<file path="config.mk">
export PLATFORM = ihp-sg13g2
export DESIGN_NAME = switch_input_port
export DESIGN_NICKNAME = d
export VERILOG_FILES = /design/src/rtl/jups_io_pkg.sv /design/src/rtl/input_debouncer.sv /design/src/rtl/switch_input_port.sv
export SDC_FILE = /design/constraint.sdc
export NUM_CORES = 1
export LEC_CHECK = 0
export BUFFER_PORTS_ARGS = -buffer_cell sg13g2_buf_2
export CORE_MARGIN = 25
export CORE_UTILIZATION = 58
export DETAILED_ROUTE_END_ITERATION = 6
export PLACE_DENSITY = 0.85
export SETUP_SLACK_MARGIN = 0.4
export SKIP_LAST_GASP = 1
export SLEW_MARGIN = 20
export SYNTH_ARGS = -nofsm -noshare
export SYNTH_HDL_FRONTEND = slang
export SYNTH_SLANG_ARGS = --single-unit
export TNS_END_PERCENT = 100
</file>
<file path="constraint.sdc">
create_clock -name Clock -period 1.7 [get_ports Clock]
set_input_delay 0.34 -clock Clock [delete_from_list [all_inputs] [get_ports Clock]]
set_output_delay 0.34 -clock Clock [all_outputs]
set_load 0.05 [all_outputs]
</file>
<file path="src/rtl/jups_io_pkg.sv">
// Shared constants for the board I/O path: default word width, debounce length and
// the electrical level of a pressed button.
package jups_io_pkg;

  localparam int unsigned IO_DATA_W           = 16;
  localparam int unsigned IO_DEBOUNCE_DEFAULT = 4;
  localparam logic        BUTTON_PRESSED      = 1'b0;

endpackage

</file>
<file path="src/rtl/input_debouncer.sv">
// Two-flop synchroniser plus stability counter for a raw active-low button; emits a
// one-cycle pulse when a press is accepted.
module input_debouncer
  import jups_io_pkg::*;
#(
  parameter int unsigned DEBOUNCE_CYCLES = IO_DEBOUNCE_DEFAULT
) (
  input  logic Clock,
  input  logic Reset,
  input  logic RawIn,
  output logic Level,
  output logic PressPulse
);

  localparam int unsigned CntW = (DEBOUNCE_CYCLES > 1) ? $clog2(DEBOUNCE_CYCLES) : 1;
  localparam logic [CntW-1:0] CntMax = CntW'(DEBOUNCE_CYCLES - 1);

  logic [1:0]      sync_q, sync_d;
  logic [1:0]      fill_q, fill_d;
  logic            armed_q, armed_d;
  logic            db_q, db_d;
  logic [CntW-1:0] cnt_q, cnt_d;
  logic            press_q, press_d;

  always_comb begin
    sync_d  = {sync_q[0], RawIn};
    fill_d  = {fill_q[0], 1'b1};
    db_d    = db_q;
    cnt_d   = cnt_q;
    press_d = 1'b0;
    // A press held through reset must be released before another press can count;
    // fill_q marks that sync_q holds real samples rather than reset values.
    armed_d = armed_q | (fill_q[1] & (sync_q[1] != BUTTON_PRESSED));
    if (sync_q[1] == db_q) begin
      cnt_d = '0;
    end else if (cnt_q == CntMax) begin
      db_d    = sync_q[1];
      cnt_d   = '0;
      press_d = armed_q && (sync_q[1] == BUTTON_PRESSED);
    end else begin
      cnt_d = cnt_q + 1'b1;
    end
  end

  always_ff @(posedge Clock) begin
    if (Reset) begin
      sync_q  <= 2'b11;
      fill_q  <= 2'b00;
      armed_q <= 1'b0;
      db_q    <= 1'b1;
      cnt_q   <= '0;
      press_q <= 1'b0;
    end else begin
      sync_q  <= sync_d;
      fill_q  <= fill_d;
      armed_q <= armed_d;
      db_q    <= db_d;
      cnt_q   <= cnt_d;
      press_q <= press_d;
    end
  end

  assign Level      = db_q;
  assign PressPulse = press_q;

endmodule

</file>
<file path="src/rtl/switch_input_port.sv">
// Captures the switch word on each debounced button press into a small first-word
// fall-through FIFO drained by the core's IN instruction.
module switch_input_port
  import jups_io_pkg::*;
#(
  parameter int unsigned DATA_W          = IO_DATA_W,
  parameter int unsigned DEPTH           = 4,
  parameter int unsigned DEBOUNCE_CYCLES = IO_DEBOUNCE_DEFAULT
) (
  input  logic                       Clock,
  input  logic                       Reset,
  input  logic                       Button,
  input  logic [DATA_W-1:0]          Switches,
  input  logic                       InPop,
  output logic [DATA_W-1:0]          InData,
  output logic                       InValid,
  output logic [$clog2(DEPTH+1)-1:0] Count,
  output logic                       Overflow
);

  localparam int unsigned PtrW = $clog2(DEPTH);
  localparam int unsigned CntW = $clog2(DEPTH + 1);

  logic              btn_level, btn_press;
  logic              push, full, pop_acc, push_acc;
  logic [DATA_W-1:0] mem_q [DEPTH];
  logic [PtrW-1:0]   wr_ptr_q, wr_ptr_d, rd_ptr_q, rd_ptr_d;
  logic [CntW-1:0]   count_q, count_d;
  logic              ovf_q, ovf_d;

  input_debouncer #(
    .DEBOUNCE_CYCLES (DEBOUNCE_CYCLES)
  ) u_debouncer (
    .Clock      (Clock),
    .Reset      (Reset),
    .RawIn      (Button),
    .Level      (btn_level),
    .PressPulse (btn_press)
  );

  always_comb begin
    push     = btn_press && (btn_level == BUTTON_PRESSED);
    full     = (count_q == CntW'(DEPTH));
    pop_acc  = InPop && (count_q != '0);
    // When full, a coincident pop frees the slot the push needs.
    push_acc = push && (!full || pop_acc);
    wr_ptr_d = push_acc ? wr_ptr_q + 1'b1 : wr_ptr_q;
    rd_ptr_d = pop_acc ? rd_ptr_q + 1'b1 : rd_ptr_q;
    count_d  = count_q;
    if (push_acc && !pop_acc) begin
      count_d = count_q + 1'b1;
    end else if (!push_acc && pop_acc) begin
      count_d = count_q - 1'b1;
    end
    ovf_d = ovf_q | (push && !push_acc);
  end

  always_ff @(posedge Clock) begin
    if (Reset) begin
      wr_ptr_q <= '0;
      rd_ptr_q <= '0;
      count_q  <= '0;
      ovf_q    <= 1'b0;
    end else begin
      wr_ptr_q <= wr_ptr_d;
      rd_ptr_q <= rd_ptr_d;
      count_q  <= count_d;
      ovf_q    <= ovf_d;
    end
  end

  always_ff @(posedge Clock) begin
    if (!Reset && push_acc) begin
      mem_q[wr_ptr_q] <= Switches;
    end
  end

  assign InValid  = (count_q != '0);
  assign InData   = InValid ? mem_q[rd_ptr_q] : '0;
  assign Count    = count_q;
  assign Overflow = ovf_q;

endmodule

</file>
Word-level counts from Yosys, hierarchy flattened
Memories as Yosys holds them, arrays and structs flattened. A register that Yosys moved wholly into a read port is not among the register bits. Cells that the tools add are included.

Reduce and logical (&&, ||, !) cells: 18. Add/subtract/negate cells: 5. Bitwise operators: 7. Mux-type cells: 8. Equal/unequal tests: 3.

Operators by type and width (count): $mux 16 (1); $logic_and 1x1->1 (8); $add 2x1->2 const B (3); $mux 3 (2); $reduce_or 3->1 (2); $logic_not 1->1 (4); $mux 2 (2); $not 1->1 (4); $add 3x1->3 const B (1); $eq 3x3->1 const B (1); $mux 1 (3); $reduce_bool 3->1 (1); $sub 3x1->3 const B (1); $eq 2x2->1 const B (1); $or 1x1->1 (2); $reduce_and 2->1 (1); $reduce_bool 2->1 (1); $and 1x1->1 (1); $eq 1x1->1 (1); $logic_or 1x1->1 (1).

Input port bits: 20. Memories: 1. Output and inout bits: 21. Logic and storage cells: 53. Flip-flop bits (word level): 17. RAM bits: 64.

Memory list: mem_q (words 4, width 16, read ports 1, clocked after Yosys merged registers in 1, wr ports 1, RTL line switch_input_port.sv:26) `logic [DATA_W-1:0] mem_q [DEPTH];`.

Longest topological paths before layout
Gate-level depths: netlist (run 1).

Depth after elaboration: 8. Depth in mapped cells: 7.

Modules after synthesis
A second synthesis (run 1) with hierarchy kept.

Cells, all modules: 260. Area, all modules: 6858.4 um2.

Modules (own cells, without submodules): switch_input_port (cells each 233, instances 1, area each 6228.8 um2, sequential area each 3625.2 um2); input_debouncer (cells each 27, instances 1, area each 629.6 um2, sequential area each 440.9 um2).

Worst setup path after synthesis (run 1)
No wires, ideal clock.

Kind: register to output. Start point: register count_q[2] (netlist: Count[2]). End point: output InData[10]. Stages on the path, launching flop included: 6. Data arrival time: 1.247 ns. Path buffers: 3. Slack: 0.113 ns. Cell sequence: dfrbpq_1 > buf_8 > or3_1 > buf_1 > buf_1 > and2_1.

Word-level cells in the longest chain between the ends: 2.

RTL lines: from (decl) (RTL line switch_input_port.sv:28) `logic [CntW-1:0] count_q, count_d;`; from (signal assigned) (RTL line switch_input_port.sv:67) `count_q <= count_d;`; $reduce_bool 3->1 (RTL line switch_input_port.sv:78) `assign InValid = (count_q != '0);`; via InValid (RTL line switch_input_port.sv:16) `output logic InValid,`; $mux 16 (RTL line switch_input_port.sv:79) `assign InData = InValid ? mem_q[rd_ptr_q] : '0;`; to (decl) (RTL line switch_input_port.sv:15) `output logic [DATA_W-1:0] InData,`.

The timed path passes the listed nets, and every way through them passes these cells.

==> run_results.csv, run 1 <==
group,metric,value,unit
floorplan,dieHeight,158.5,um
drt,drtAntennaViolNets,0,
status,status,"complete, but fails checks",
drt,drt_iter0_markers,158,
timing,drv_fanout,1,
cts,cts_htree_levels,4,
drt,drt_pass1_iterations,4,
floorplan,ios,41,
status,violations,"fanout limit",
final_layout,post-route-util,76.97,%
grt,grt_max_degree,17,
grt,grt_usage,6.342,%
critical_path,path_class,"flip-flop to output pin",
cts,cts_root_buf,"buf_4",
floorplan,dieArea,0.02511,mm2
placement,place_congestion,0.4737,
worst_hold_path,hold_depth,2,
cts,cts.hold.buffers_added,0,
placement,dp.cells,389,
cts,clockBufferDepth,2,
timing,tns,0,ps
final_layout,layout_common_cells,"tiehi (83), dfrbpq_1 (78), mux2_1 (64), buf_2 (36), buf_8 (33)",
timing,finClkSkew,6.236,ps
grt,grt_remaining_overflow,0,
final_layout,area_growth,28.96,%
critical_path,start_kind,"flip-flop",
timing,timing.final.crit_share,85.58,%
job,drv_cap,0,
critical_path,endpoint_kind,"output pin",
critical_path,r2r_start,"Count[2]",
logic_synthesis,seq_area_frac_synth,59.60,%
worst_hold_path,worstHoldPathType,"primary input to flip-flop",
cts,clock_sinks,83,
floorplan,chipWidth,158.5,um
logic_synthesis,netlist_instances,260,
timing,max_freq,687.3,MHz
grt,grt_pass1_wl,17990,um
timing,drv_slew,0,
drt,viasPerCell,5.439,
logic_synthesis,synth_area_per_cell,26.24,um2
drt,wl_per_cell,25.73,um
logic_synthesis,synth.distinct_cells,28,
grt,antenna_found_initial,0,
timing,finalCriticalPeriod,1455,ps
final_layout,layout_commonest_cell,"tiehi",
final_layout,n_antenna_cell,0,
floorplan,tap_cells,0,
drt,drc,0,
floorplan,core,0.01143,mm2
power,finalPower,4.085,mW
cts,cts_buffers,17,
logic_synthesis,ys_warn_count,1,
worst_hold_path,hp-start,"Reset",
drt,routed_wl,11190,um
power,peakVddDrop,0.003768,V
logic_synthesis,synth_area,0.006822,mm2
placement,port_buffers,40,
critical_path,ff2ff_path_depth,8,
critical_path,crit_required,1360,ps
cts,cts.clk_slew.worst_paths,30,ps
placement,place_hpwl,8236,um
floorplan,start_util,59.68,%
cts,clk_latency,340,ps
critical_path,arrival,1110,ps
final_layout,drive_gt1_share,24.60,%
drt,vias,2366,
final_layout,finalNetCount,442,
final_layout,final_cells,435,
timing,relSlewSlack,90.62,%
cts,cts_tree,"built",
timing,tightestPinTransition,235.2,ps
timing,timing.final.hold_violations,0,
power,p_leak,237.9,nW
critical_path,worst-r2r-setup-slack,370,ps
timing,grt_setup_unrepaired,"true",
floorplan,num_rows,28,
grt,grt_pass1_vias,2619,
power,power_density,464.3,mW/mm2
critical_path,crit_path_max_fanout,3,
logic_synthesis,synth.ff_latch_count,83,
timing,setup_viol,0,
-- sequential cells by signal (all words and copies together) (netlist names), named ones only --
register	count
u_debouncer.cnt_q	2
wr_ptr_q	2
rd_ptr_q	2
mem_q	64
u_debouncer.sync_q	2
u_debouncer.PressPulse	1
Overflow	1
Count	3
u_debouncer.fill_q	2
u_debouncer.armed_q	1
u_debouncer.Level	1
-- Yosys cell counts (all sizes together) --
cell | number | area, um2
nand3b | 1 | 12.70
a21o | 2 | 27.22
a21oi | 7 | 63.50
nor2b | 4 | 36.29
buf | 15 | 186.9
xor2 | 2 | 29.03
mux4 | 16 | 609.6
nand2b | 1 | 14.52
or3 | 1 | 12.70
mux2 | 64 | 1161
nand2 | 6 | 43.55
nor2 | 7 | 50.80
nand3 | 8 | 72.58
inv | 6 | 32.66
o21ai | 3 | 27.22
and2 | 16 | 145.2
or2 | 2 | 18.14
xnor2 | 4 | 58.06
dfrbpq | 83 | 4066
tiehi | 1 | 7.258
nor3 | 3 | 27.22
nor4 | 4 | 76.20
nand4 | 4 | 43.55
-- critical path, stage by stage (launching register included) --
cell and delay (ps):
dfrbpq_2 230, buf_2 120, mux4_1 230, and2_2 90, buf_4 100
-- cell type report --
cell class                 count  area, um2
clock inverter                13      70.76
multi-input combinational    155       2560
clock buffer                  19      406.4
sequential                    83       4075
inverter                       6      32.66
timing repair buffer          76       1051
tie                           83      602.4
fill                         423       2633
-- cell families after synthesis --
logic type                after synthesis  share of synthesized area (%)
AOI/OAI and AO/OA                      12                          1.729
xor gates and xnor gates                6                          1.277
buffers and inverters                  21                          3.218
DFF                                    83                          59.60
muxes                                  80                          25.96
other                                   1                         0.1064
and+or+nand+nor                        57                          8.112
-- metrics by stage --
stage	hold WS (ps)	instance area, um2	worst slack [ps]
3_3_place_gp	249.7	7791	285.8
6_report	151.6	8798	245.1
4_1_cts	146.9	8638	247.4
3_5_place_dp	250.1	7791	259.1
2_1_floorplan	246.4	7497	311.0
5_1_grt	143.5	8798	194.2
-- power by group --
part	total, mW	switching (mW)	internal [mW]
clock	1.26	0.515	0.746
combinational	0.109	0.0544	0.0548
sequential	2.71	0.0214	2.69
total	4.08	0.591	3.49
-- what timing repair did --
action | 4_1_cts | 5_1_grt
setup buffers | 9 | 5
endpoints found under the setup margin | 47 | 81
pin swaps | 5 | 10
resized for setup | 51 | 20
-- path summary, 6_finish.rpt --
path | endpoint
hold / removal | u_debouncer.fill_q[1]
setup / recovery | InData[9]
setup reg to reg | mem_q[2][14]
hold reg to reg | u_debouncer.fill_q[1]
-- layer usage --
metal / GRT usage (%) / routed length, um
Metal5: 0 / 0
Metal3: 9.479 / 4686
Metal2: 16.72 / 6377
Metal4: 0 / 127
No activity file was read; power rests on OpenSTA's default activity.
==> inputs of run 2 (changes only) <==
CELL_PAD_IN_SITES_DETAIL_PLACEMENT = 1   (was default)
CELL_PAD_IN_SITES_GLOBAL_PLACEMENT = 1   (was default)
CORE_UTILIZATION = 50   (was 58)
==> run_results.csv, run 2 (synthesis results as in run 1) <==
group,metric,value,unit
timing,finalCriticalPeriod,1462,ps
critical_path,endpoint_kind,"output pin",
drt,drt_iter0_markers,100,
drt,wl_metal3,4890,um
drt,route.metal4.wl,42,um
grt,grt_max_degree,17,
drt,vias,2376,
timing,finClkSkew,4.188,ps
critical_path,crit_top_cell,"buf_4",
critical_path,path_cells,"buf_4 -> mux4_1 -> and2_1 -> buf_4",
power,peakVddDrop,0.005200,V
worst_hold_path,worstHoldPathType,"primary input to flip-flop",
timing,fin_ws,238.3,ps
critical_path,ff2ff_path_depth,6,
final_layout,area_growth,28.14,%
final_layout,largest_register_ffs,64,
final_layout,layout_commonest_cell,"tiehi",
floorplan,dieArea,0.02783,mm2
final_layout,finalNetCount,438,
critical_path,crit_path_top_delay_cell,"dfrbpq_2",
power,p_leak,298.9,nW
grt,grt_usage,6.089,%
cts,cts.hold.buffers_added,0,
timing,tns,0,ps
cts,cts.clk_slew.worst_paths,30,ps
critical_path,worst-r2r-setup-slack,440,ps
timing,max_freq,684.1,MHz
cts,cts_htree_levels,4,
status,violations,"fanout limit",
cts,clock_sinks,83,
final_layout,post-route-util,66.36,%
cts,cts_root_buf,"buf_4",
floorplan,num_rows,30,
grt,antenna_found_initial,0,
timing,setup_viol,0,
critical_path,crit_path_max_fanout,5,
final_layout,top_register,"mem_q",
drt,drc,0,
drt,wl_per_cell,28.11,um
cts,clk_latency,340,ps
final_layout,n_antenna_cell,0,
drt,drtAntennaViolNets,0,
floorplan,start_util,51.79,%
grt,grt_pass1_vias,2702,
job,drv_cap,0,
placement,port_buffers,40,
placement,place_congestion,0.4743,
grt,grt_remaining_overflow,0,
timing,drv_slew,0,
critical_path,path_class,"flip-flop to output pin",
floorplan,core,0.01317,mm2
cts,cts_tree,"built",
worst_hold_path,hold_depth,2,
timing,hold_slack,166.6,ps
drt,viasPerCell,5.538,
timing,drv_fanout,1,
final_layout,layout_common_cells,"tiehi (83), dfrbpq_1 (78), mux2_1 (64), buf_8 (36), buf_2 (31)",
floorplan,ios,41,
drt,drt_pass1_iterations,4,
cts,cts_buffers,17,
drt,routed.top_layer,"Metal4",
status,status,"complete, but fails checks",
timing,grt_setup_unrepaired,"true",
placement,place_hpwl,8694,um
critical_path,arrival,1120,ps
timing,timing.final.crit_share,85.98,%
power,power_density,467.2,mW/mm2
critical_path,cpPeakStageDelay,240,ps
final_layout,drive_gt1_share,23.78,%
floorplan,tap_cells,0,
floorplan,dieHeight,166.8,um
floorplan,chipWidth,166.8,um
grt,grt_pass1_wl,19160,um
drt,routed_wl,12060,um
timing,timing.final.hold_violations,0,
timing,relSlewSlack,90.45,%
drt,wl_metal2,7126,um
cts,clockBufferDepth,2,
critical_path,start_kind,"flip-flop",
critical_path,crit_required,1360,ps
timing,tightestPinTransition,239.5,ps
placement,pre_cts_ws,251.1,ps
==> run 2: cell count changes in the layout (fill, tap and decap cells not counted) <==
cell,before,now
buf_1,12,11
buf_16,2,1
buf_2,36,31
buf_4,12,10
buf_8,33,36
==> run 2: final timing paths <==
path,startpoint,to
max reg2reg,Count[0],mem_q[0][10]
min reg2reg,u_debouncer.fill_q[0],u_debouncer.fill_q[1]
max,flip-flop,InData[15]
min,Button,u_debouncer.sync_q[0]
==> run 2: cell type report <==
| class | count | area (um2) |
|---|---|---|
| tie cells | 83 | 602.4 |
| flip-flops and latches | 83 | 4075 |
| clock buffers | 17 | 391.9 |
| repair buffers | 72 | 1009 |
| multi-input cells | 155 | 2560 |
| fillers | 745 | 4431 |
| clock inverters | 13 | 70.76 |
| inverters | 6 | 32.66 |
==> run 2: worst max-delay path: cells and delay by family (launching register included) <==
family / cells / cell delay (ps)
and+or+nand+nor: 1 / 80
buffers and inverters: 2 / 240
DFF: 1 / 240
muxes: 1 / 220
==> run 2: through the flow <==
step / power [mW] / cells / area [um2]
after detailed placement: 2.847 / 388 / 7777
final: 4.084 / 429 / 8742
after CTS: 4.101 / 426 / 8577
after global placement: 2.840 / 388 / 7777
after global routing: 4.204 / 429 / 8742
after floorplan: 2.809 / 342 / 7497
==> run 2: metal layers <==
metal	GRT usage [%]	vias up
Metal5	0	-
Metal4	0	0
Metal3	8.991	10
Metal2	16.16	1104
Metal1	-	1262
==> run 2: where the power goes <==
part / internal, mW / total, mW / switching, mW
sequential: 2.69 / 2.71 / 0.0219
combinational: 0.0546 / 0.111 / 0.0561
clock: 0.733 / 1.26 / 0.525
==> run 2: timing repair <==
action / CTS / global route
pin swaps: 5 / 6
setup endpoints to repair: 77 / 82
gates resized for setup: 53 / 21
setup buffers: 8 / 3
==> inputs of run 3 (changes only) <==
SETUP_SLACK_MARGIN = default   (was 0.4)
==> run_results.csv, run 3 (synthesis results as in run 1) <==
group,metric,value,unit
cts,clk_latency,340,ps
drt,drc,0,
job,drv_cap,0,
cts,cts_setup_buffers,0,
power,power_density,493.0,mW/mm2
grt,grt_pass1_vias,2644,
grt,grt_remaining_overflow,0,
cts,clock_sinks,83,
timing,relSlewSlack,88.42,%
critical_path,crit_path_max_fanout,8,
placement,place_hpwl,8789,um
timing,fin_ws,131.5,ps
final_layout,area_growth,20.96,%
power,pwr-share-comb,2.7,%
placement,place_congestion,0.4785,
critical_path,crit_top_cell,"buf_2",
final_layout,drive_gt1_share,16.75,%
cts,cts_htree_levels,4,
power,switchingPower,0.5882,mW
floorplan,dieArea,0.02783,mm2
final_layout,top_register,"mem_q",
cts,cts.clk_slew.worst_paths,40,ps
placement,pre_cts_ws,227.0,ps
timing,tns,0,ps
cts,cts_tree,"built",
power,finalPower,4.068,mW
floorplan,tap_cells,0,
critical_path,path_class,"flip-flop to output pin",
timing,hold_slack,165.1,ps
critical_path,start_kind,"flip-flop",
drt,drt_pass1_iterations,4,
cts,cts_buffers,17,
power,peakVddDrop,0.003326,V
critical_path,crit_required,1360,ps
placement,dp.cells,388,
floorplan,start_util,51.79,%
power,p_sw_share,14.46,%
final_layout,finalNetCount,427,
timing,tightestPinTransition,290.3,ps
timing,drv_slew,0,
drt,drtAntennaViolNets,0,
timing,grt_setup_unrepaired,"true",
grt,grt_usage,5.940,%
critical_path,path_cells,"or3_1 -> buf_2 -> and2_1 -> buf_2",
final_layout,largest_register_ffs,64,
status,violations,"fanout limit",
timing,setup_viol,0,
final_layout,layout_common_cells,"tiehi (83), dfrbpq_1 (82), mux2_1 (64), buf_2 (45), inv_1 (19)",
floorplan,core,0.01317,mm2
drt,drt_iter0_markers,110,
critical_path,crit_path_top_delay_cell,"dfrbpq_1",
timing,finalCriticalPeriod,1568,ps
timing,timing.final.crit_share,92.26,%
drt,wl_per_cell,27.56,um
timing,drv_fanout,1,
floorplan,num_rows,30,
cts,clockBufferDepth,2,
final_layout,final_cells,418,
cts,cts_root_buf,"buf_4",
floorplan,dieHeight,166.8,um
power,p_leak,317.2,nW
power,p_clk_share,30.6,%
floorplan,chipWidth,166.8,um
grt,grt_pass1_wl,18600,um
grt,antenna_found_initial,0,
power,pwr-share-seq,66.7,%
critical_path,arrival,1230,ps
final_layout,n_antenna_cell,0,
power,internal_power,3.480,mW
timing,max_freq,637.6,MHz
worst_hold_path,worstHoldPathType,"primary input to flip-flop",
timing,finClkSkew,6.306,ps
critical_path,cpPeakStageDelay,230,ps
placement,port_buffers,40,
critical_path,endpoint_kind,"output pin",
grt,grt_max_degree,17,
drt,routed_wl,11520,um
timing,timing.final.hold_violations,0,
status,status,"complete, but fails checks",
floorplan,ios,41,
drt,viasPerCell,5.447,
final_layout,layout_commonest_cell,"tiehi",
drt,vias,2277,
==> run 3: changes by cell type in the layout (fill, tap and decap cells not counted), moves of 3 or more <==
cell	previous run	this run
buf_2	31	45
buf_1	11	14
buf_8	36	18
and2_2	11	0
and2_1	5	16
dfrbpq_1	78	82
dfrbpq_2	5	1
buf_4	10	1
==> run 3: area by class of cell <==
type                       count  area, um2
clock buffer                  17      391.9
timing repair buffer          61      557.0
clock inverter                13      70.76
inverter                       6      32.66
sequential                    83       4068
multi-input combinational    155       2529
tie                           83      602.4
fill                         774       4921
==> run 3: path summary, 6_finish.rpt <==
check	startpoint	to	slack [ps]	cells past startpoint
setup reg to reg	u_debouncer.Level	mem_q[1][10]	340	5
hold reg to reg	u_debouncer.fill_q[0]	u_debouncer.fill_q[1]	270	1
hold / removal	Button	u_debouncer.sync_q[0]	170	2
setup / recovery	Count[0]	InData[5]	130	4
==> run 3: through the flow <==
stage	util (%)	instance area, um2
2_1_floorplan	-	7417
3_3_place_gp	59.08	7782
3_5_place_dp	59.08	7782
4_1_cts	62.62	8248
5_1_grt	62.64	8252
6_report	62.64	8252
==> run 3: power by group through the flow <==
stage	clock, mW	combinational [mW]	sequential (mW)
floorplan	0	0.0734	2.73
global placement	0	0.102	2.74
detailed placement	0	0.105	2.74
CTS	1.27	0.106	2.71
global route	1.36	0.124	2.72
finish	1.24	0.110	2.71
==> run 3: routing by layer <==
metal	GRT usage, %	routed length [um]	vias up
Metal5	0	0	-
Metal4	0	142	0
Metal3	8.744	4830	26
Metal2	15.80	6548	1008
Metal1	-	-	1243
==> run 3: what timing repair did <==
action,CTS,global route
gates cloned,0,0
endpoints found under the setup margin,2,10
pin swaps,0,0
hold buffers,0,0
gates resized for setup,2,2
==> run 3: worst max-delay path: cells and delay by family (launching register included) <==
family | cells | cell delay [ps]
buffers and inverters | 2 | 340
DFF | 1 | 230
and+or+nand+nor | 2 | 320
